[config.mk]
export PLATFORM = asap7
export DESIGN_NAME = mem_access_ctrl
export DESIGN_NICKNAME = d
export VERILOG_FILES = /design/src/rtl/mem_access_ctrl.sv
export SDC_FILE = /design/constraint.sdc
export NUM_CORES = 1
export LEC_CHECK = 0
export ABC_CLOCK_PERIOD_IN_PS = 320
export BUFFER_PORTS_ARGS = -buffer_cell BUFx3_ASAP7_75t_R
export CORE_ASPECT_RATIO = 1.5
export CORE_UTILIZATION = 51
export CORNER = TC
export CTS_CLUSTER_DIAMETER = 50
export CTS_CLUSTER_SIZE = 40
export DETAILED_ROUTE_END_ITERATION = 10
export GPL_TIMING_DRIVEN = 1
export PLACE_DENSITY = 0.92
export RECOVER_POWER = 100
export REMOVE_ABC_BUFFERS = 1
export SLEW_MARGIN = 20
export SYNTH_ARGS = -nofsm -noshare
export SYNTH_HDL_FRONTEND = slang
export SYNTH_SLANG_ARGS = --single-unit
[constraint.sdc]
# times in ps, capacitances in fF
create_clock -name clock -period 320 [get_ports clock]
set_clock_uncertainty 15 [all_clocks]
set_input_delay 48 -clock clock [delete_from_list [all_inputs] [get_ports clock]]
set_output_delay 48 -clock clock [all_outputs]
set_load 1 [all_outputs]
[src/rtl/mem_access_ctrl.sv]
// Memory access sequencer between the control unit and RAM: minimum wait-state strobe,
// ready handshake, read-data capture and a one-cycle MDR load. Optional stall abort: MEM_TIMEOUT_EN.
module mem_access_ctrl #(
  parameter int unsigned ADDR_W      = 9,
  parameter int unsigned WAIT_CYCLES = 2,
  parameter int unsigned TIMEOUT     = 16
) (
  input  logic              clock,
  input  logic              reset,
  input  logic              req_read,
  input  logic              req_write,
  input  logic [ADDR_W-1:0] addr,
  input  logic [31:0]       wdata,
  input  logic [31:0]       mem_rdata,
  input  logic              mem_ready,
  output logic [ADDR_W-1:0] mem_addr,
  output logic [31:0]       mem_wdata,
  output logic              mem_rd,
  output logic              mem_wr,
  output logic [31:0]       mdata_in,
  output logic              MDR_read,
  output logic              mdr_in,
  output logic              busy,
  output logic              done,
  output logic              err
);

  // state    | meaning
  // IDLE     | waiting for a request
  // ACCESS   | strobe raised, address/data stable
  // WAIT     | strobe held until min wait expires and mem_ready
  // CAPTURE  | read word presented to MDR, MDR loads
  // FINISH   | done pulse, back to IDLE

  if (WAIT_CYCLES > 15 || TIMEOUT == 0) begin : g_param_check
    $error("mem_access_ctrl: WAIT_CYCLES must be 0..15 and TIMEOUT nonzero");
  end

  typedef enum logic [2:0] {
    S_IDLE,
    S_ACCESS,
    S_WAIT,
    S_CAPTURE,
    S_FINISH
  } state_t;

  state_t            r_state;
  state_t            w_next;
  logic              r_op_rd;
  logic [3:0]        r_cnt;
  logic [ADDR_W-1:0] r_addr;
  logic [31:0]       r_wdata;
  logic [31:0]       r_rdata;
  logic              r_err;
  logic              w_min_done;
  logic              w_complete;
  logic              w_timeout;
  logic              w_strobe;

  assign w_min_done = (r_cnt == 4'd0);
  assign w_complete = (r_state == S_WAIT) && w_min_done && mem_ready;

  // The counter is loaded on acceptance and already counts during ACCESS, so the
  // strobe is held WAIT_CYCLES+1 cycles minimum and WAIT_CYCLES=0 samples ready at once.
  always_ff @(posedge clock or negedge reset) begin
    if (!reset) begin
      r_state <= S_IDLE;
      r_op_rd <= 1'b0;
      r_cnt   <= 4'd0;
      r_addr  <= '0;
      r_wdata <= '0;
      r_rdata <= '0;
    end else begin
      r_state <= w_next;
      case (r_state)
        S_IDLE: begin
          if (req_read) begin
            r_addr  <= addr;
            r_op_rd <= 1'b1;
            r_cnt   <= 4'(WAIT_CYCLES);
          end else if (req_write) begin
            r_addr  <= addr;
            r_wdata <= wdata;
            r_op_rd <= 1'b0;
            r_cnt   <= 4'(WAIT_CYCLES);
          end
        end
        S_ACCESS, S_WAIT: begin
          if (!w_min_done) r_cnt <= r_cnt - 4'd1;
        end
        default: ;
      endcase
      if (w_complete && r_op_rd) r_rdata <= mem_rdata;
    end
  end

`ifdef MEM_TIMEOUT_EN
  localparam int unsigned TO_W = $clog2(TIMEOUT + 1);
  logic [TO_W-1:0] r_to;

  assign w_timeout = (r_state == S_WAIT) && w_min_done && !mem_ready
                     && (r_to == TO_W'(TIMEOUT));

  always_ff @(posedge clock or negedge reset) begin
    if (!reset) begin
      r_to  <= '0;
      r_err <= 1'b0;
    end else begin
      if (r_state != S_WAIT) r_to <= '0;
      else if (w_min_done && !mem_ready && !w_timeout) r_to <= r_to + 1'b1;
      if (w_timeout) r_err <= 1'b1;
    end
  end
`else
  assign w_timeout = 1'b0;
  assign r_err     = 1'b0;
`endif

  always_comb begin
    w_next   = r_state;
    w_strobe = 1'b0;
    MDR_read = 1'b0;
    mdr_in   = 1'b0;
    done     = 1'b0;
    busy     = 1'b1;
    case (r_state)
      S_IDLE: begin
        busy = 1'b0;
        if (req_read || req_write) w_next = S_ACCESS;
      end
      S_ACCESS: begin
        w_strobe = 1'b1;
        w_next   = S_WAIT;
      end
      S_WAIT: begin
        w_strobe = 1'b1;
        if (w_complete) w_next = r_op_rd ? S_CAPTURE : S_FINISH;
        else if (w_timeout) w_next = S_FINISH;
      end
      S_CAPTURE: begin
        MDR_read = 1'b1;
        mdr_in   = 1'b1;
        w_next   = S_FINISH;
      end
      S_FINISH: begin
        done   = 1'b1;
        w_next = S_IDLE;
      end
      default: w_next = S_IDLE;
    endcase
  end

  assign mem_rd    = w_strobe && r_op_rd;
  assign mem_wr    = w_strobe && !r_op_rd;
  assign mem_addr  = r_addr;
  assign mem_wdata = r_wdata;
  assign mdata_in  = r_rdata;
  assign err       = r_err;

endmodule

# Word level (Yosys, flattened, before mapping)
# Cells that the tools add are included.
[totals]
register_bits = 81
latchBits = 0
ramBits = 0
mem_bits_ro = 0
in_bits = 78
out_inout_bits = 80
word_cells = 48
memories = 0
[op_classes]
add_sub_neg = 1
n_mul = 0
div_mod_pow = 0
magnitude_cmp = 0
n_eq_ne = 8
n_shift = 0
muxes = 16
n_bitwise = 1
n_reduce_logical = 16
[op_table]
columns = ["operator", "count"]
rows = [
  ["2-to-1 mux 9 bit", 2],
  ["2-to-1 mux 4 bit", 3],
  ["case mux 3 bit (4 select lines)", 1],
  ["2-to-1 mux 3 bit", 3],
  ["case mux 4 bit (2 select lines)", 1],
  ["equality test 3 x 2 -> 1 bit, second input constant", 2],
  ["2-to-1 mux 1 bit", 6],
  ["inequality test 2 bit, second input constant", 3],
  ["AND reduction 3 bit", 2],
  ["logical AND 1 bit", 5],
  ["logical NOT 4 bit", 1],
  ["AND reduction 2 bit", 2],
  ["nonzero test 2 bit", 2],
  ["subtractor 4 x 1 -> 4 bit, second input constant", 1],
  ["equality test 3 x 1 -> 1 bit, second input constant", 1],
  ["equality test 3 bit, second input constant", 1],
  ["logical NOT 3 bit", 1],
  ["inequality test 3 bit, second input constant", 1],
  ["OR reduction 2 bit", 1],
  ["logical NOT 1 bit", 1],
  ["logical OR 1 bit", 1],
  ["inverter 1 bit", 1],
]

# Logic depth before layout (Yosys ltp)
[depth]
ltp_word = 5
depth_mapped = 7

# Worst setup path before layout
# Ideal clock, no wire load.
[synth_timing]
path_type = "register to register"
startpoint = "register r_cnt[1]"
endpoint = "register r_rdata[10] (netlist: mdata_in[10])"
arrival_ps = 243.3
slack_ps = 53.4
path_stages_with_launch = 6
cell_sequence = "DFFASRHQNx1 AND5x2 INVx2 OR5x2 BUFx6f OA21x2"
[synth_via]
elab_chain_len = 4
[synth_lines]
columns = ["element", "line", "text"]
rows = [
  ["from (decl)", "50", "logic [3:0] r_cnt;"],
  ["from (signal assigned)", "80", "r_cnt <= 4'(WAIT_CYCLES);"],
  ["from (signal assigned)", "85", "r_cnt <= 4'(WAIT_CYCLES);"],
  ["from (signal assigned)", "89", "if (!w_min_done) r_cnt <= r_cnt - 4'd1;"],
  ["logical NOT 4 bit", "60", "assign w_min_done = (r_cnt == 4'd0);"],
  ["logical AND 1 bit (2 in series)", "61", "assign w_complete = (r_state == S_WAIT) && w_min_done && mem_ready;"],
  ["logical AND 1 bit", "93", "if (w_complete && r_op_rd) r_rdata <= mem_rdata;"],
  ["to (signal assigned)", "93", ""],
  ["to (decl)", "53", "logic [31:0] r_rdata;"],
]
# No other way between the ends.
# A chain may end at the register's enable or synchronous reset.

# Worst setup path in the final report
[layout_timing]
startpoint = "register r_state[1]"
endpoint = "output port mem_wr"
[layout_via]
elab_chain_len = 4
word_cells_on_any_way = 5
[layout_lines]
columns = ["element", "line", "text"]
rows = [
  ["from (decl)", "47", "state_t r_state;"],
  ["from (signal assigned)", "74", "r_state <= w_next;"],
  ["equality test 3 x 2 -> 1 bit or equality test 3 x 1 -> 1 bit (tied branches)", "126", "case (r_state)"],
  ["OR reduction 2 bit (no source line) (*)", "n/a", ""],
  ["2-to-1 mux 1 bit (*)", "126", ""],
  ["logical AND 1 bit (*)", "154", "assign mem_wr = w_strobe && !r_op_rd;"],
  ["to (decl)", "19", "output logic mem_wr,"],
]
# Every way passes the cells marked *; elsewhere a longest branch is shown, timed or not.

==> flow_metrics.py <==
metrics = {
    "outcome": {
        "outcome": "complete, no violations",
    },
    "synth": {
        "syn_inst": 368,
        "synth_seq_area_share_pct": 56.8,
        "yosys.area_share.xor_xnor_pct": 0.593,
        "synth_fa_ha_area_share_pct": 0,
        "synth-warning-count": 1,
        "avgSynthCellArea_sq_um": 0.147,
        "ys_ff_latch": 81,
        "ys_types": 27,
        "synthesis.area_sq_um": 54.1,
        "synth_comb_area_leader": "simple AND/OR/NAND/NOR gates",
        "yosys.area_share.simple_pct": 15.8,
        "synth_compound_area_share_pct": 15.5,
    },
    "power_and_ir_drop": {
        "vdd_ir_drop_max_mv": 5.82,
        "internal_power_w": 0.00102,
        "leakage_nw": 53.4,
        "seq_power_share_pct": 38.8,
        "p_clk_share_pct": 11.1,
        "switching_share_pct": 34.6,
        "power_switching_w": 0.000540,
        "p_per_area_nw_per_um2": 19600,
        "p_comb_share_pct": 50.2,
    },
    "timing": {
        "relSlewSlack_pct": 66.3,
        "fin_hold_ws_ps": 2.18,
        "min_period_over_period_pct": 97.3,
        "setup_viol": 0,
        "hold_violations": 0,
        "tns_ps": 0,
        "worst_pin_slew_ps": 108,
        "rsz0062_at_grt": "false",
        "max_freq_mhz": 3210,
        "period_needed_ps": 311,
        "report.final.slew_viol_count": 0,
    },
    "floorplanning": {
        "core_sq_um": 104,
        "rows": 46,
        "die_area_sq_um": 152,
        "die_h_microns": 14.6,
        "die_x_microns": 10.4,
        "start_util_pct": 52.0,
        "io_pins": 158,
    },
    "critical_path": {
        "slowest_stage": "DFFASRHQNx1",
        "r2r-end": "mem_wdata[23]$_DFFE_PN0P_",
        "critPathMostFrequentCell": "BUFx3",
        "crit_path_end_kind": "output port",
        "worstSetupPathType": "reg2out",
        "max_stage_delay_ps": 70,
        "critPathRequiredTime_ps": 257,
        "reg2regPathDepth": 5,
        "critPathLaunchType": "register",
        "critPathBufInv": 2,
        "r2r_slack_ps": 16,
        "r2r-start": "r_state[0]$_DFFE_PN0P_",
        "critical_path_arrival_ps": 248,
        "crit_chain": "BUFx3 -> XOR2x2 -> AND3x1 -> BUFx3",
        "critPathMaxFanout": 6,
        "path_delay_family": "flip-flops",
    },
    "place": {
        "portBuffers": 156,
        "place_inst": 688,
        "placed_area_sq_um": 72.7,
        "place_congestion": 0.566,
        "dp_hpwl_microns": 957,
    },
    "cells_and_area": {
        "nets": 779,
        "fin_area_sq_um": 79.6,
        "layout_commonest_cell": "BUFx2",
        "finalNonFillerCells": 798,
        "antennaDiodeCount": 0,
        "num-fill-cells": 486,
        "final_cell_mix": "178 x BUFx2, 85 x INVx1, 83 x BUFx3",
        "drive_above_1_share_pct": 50.0,
        "area_delta_synth_final_pct": 47.3,
    },
    "route": {
        "ant_nets": 0,
        "drt_first_iter_violations": 90,
        "via_per_inst": 5.63,
        "vias": 4496,
        "drt-total-wl_microns": 1380,
        "wire_per_inst_microns": 1.73,
        "dr.pass1.iters": 4,
        "drc": 0,
    },
    "clock_network": {
        "cts_buffer_depth": 2,
        "numClockSinks": 81,
        "cts_tree": "done",
        "cts_resized": 0,
        "cts_setup_buffers": 0,
        "clk_pin_slew_ps": 27,
        "clock_latency_ps": 64,
        "root_buffer": "BUFx4",
        "ctsHtreeMaxLevel": 3,
        "numCtsBuffers": 9,
    },
    "grt": {
        "grt_use_m2_pct": 19.6,
        "grt_use_total_pct": 11.1,
        "grt_use_m4_pct": 3.46,
        "grt_pass1_wl_microns": 2130,
        "busiest_layer": "M3",
        "use_m3_pct": 25.3,
        "grt_pass1_vias": 4540,
        "grt_remaining_overflow": 0,
        "grt_max_degree": 43,
    },
    "flow_run": {
        "maxCapViolCount": 0,
    },
    "hold_path": {
        "hold_path_end": "mem_wdata[11]$_DFFE_PN0P_",
        "hp-start": "wdata[11]",
        "whs_path_depth": 3,
        "hp-class": "in2reg",
    },
}
==> how the worst max path moves through the flow <==
stage / startpoint / endpoint / slack [ps] / cells after the start
after CTS: r_state[1]$_DFFE_PN0P_ / mem_wr / 9 / 4
final: r_state[1]$_DFFE_PN0P_ / mem_wr / 9 / 4
after floorplan: r_state[2]$_DFFE_PN0P_ / mem_wdata[6]$_DFFE_PN0P_ / -138 / 3
after global routing: r_state[1]$_DFFE_PN0P_ / mem_wr / 3 / 4
after global placement: r_cnt[0]$_DFFE_PN0P_ / mdata_in[8]$_DFFE_PN0P_ / 38 / 5
after detailed placement: r_cnt[1]$_DFFE_PN0P_ / mdata_in[17]$_DFFE_PN0P_ / 32 / 5
==> kinds of logic (layout without fill, tap and decap cells) <==
logic type	count (synthesis)	count (layout)
AO/OA/AOI/OAI	86	86
XOR/XNOR	2	2
buffers and inverters	105	363
flip-flops	81	81
other	2	82
AND/OR/NAND/NOR	92	92
==> layer usage <==
metal | share of wire, % | routed length, microns
M6 | 0 | 0
M5 | 7.8 | 108
M7 | 0 | 0
M4 | 8.9 | 123
M3 | 54 | 745
M2 | 29 | 404
==> through the flow <==
stage	setup slack [ps]	utilization, %	total power (W)
2_1_floorplan	-138	-	0.00111
3_5_place_dp	32.3	69.9	0.00143
5_1_grt	2.80	76.6	0.00161
4_1_cts	9.32	76.9	0.00161
6_report	8.59	76.6	0.00156
3_3_place_gp	38.3	69.9	0.00141
==> power groups by stage <==
stage	Combinational [W]	Sequential [W]	Clock [W]
final	0.000782	0.000604	0.000173
after global routing	0.000820	0.000611	0.000182
after CTS	0.000836	0.000603	0.000172
after detailed placement	0.000813	0.000612	0
after global placement	0.000798	0.000607	0
after floorplan	0.000502	0.000605	0
==> what timing repair did <==
item                                    4_1_cts  5_1_grt
hold buffers                                 79       15
endpoints found under the setup margin        0        0
endpoints found under the hold margin       108       15
==> cell type report <==
type	instances	area, sq um	share of cell area (%)
flip-flops and latches	81	30.7	38.6
clock buffers	10	0.991	1.24
multi-input cells	180	17.1	21.4
repair buffers	261	20.3	25.5
inverters	86	3.78	4.74
clock inverters	6	0.525	0.659
tie cells	82	3.59	4.50
well taps	92	2.68	3.37
==> registers in the layout, indices dropped and copies added (netlist names) <==
name       cells
r_state        3
mem_wdata     32
r_cnt          4
r_op_rd        1
mem_addr       9
mdata_in      32
==> worst min-delay path: cells and delay by family <==
family / cells / cell delay, ps
AOI/OAI and AO/OA: 1 / 19
buffers and inverters: 2 / 31
==> synth_stat cells (all sizes together) <==
cell       instances  share of area, %
DFFASRHQN         81                57
TIELO              1             0.081
BUF               19               4.2
OA211              1              0.22
OR3                1              0.16
INV               86               7.0
AO221              1              0.27
AOI21              2              0.43
AND2               1              0.16
AND3               9               1.5
NOR2              42               6.8
OA21              36               6.8
OR5                1              0.24
AO21              44               7.1
XOR2               2              0.59
NAND2              2              0.32
AOI211             2              0.65
AND4               2              0.40
TIEHI              1             0.081
OR2               32               5.2
AND5               2               1.1
Note: power is estimated with default switching activity, not from simulation.
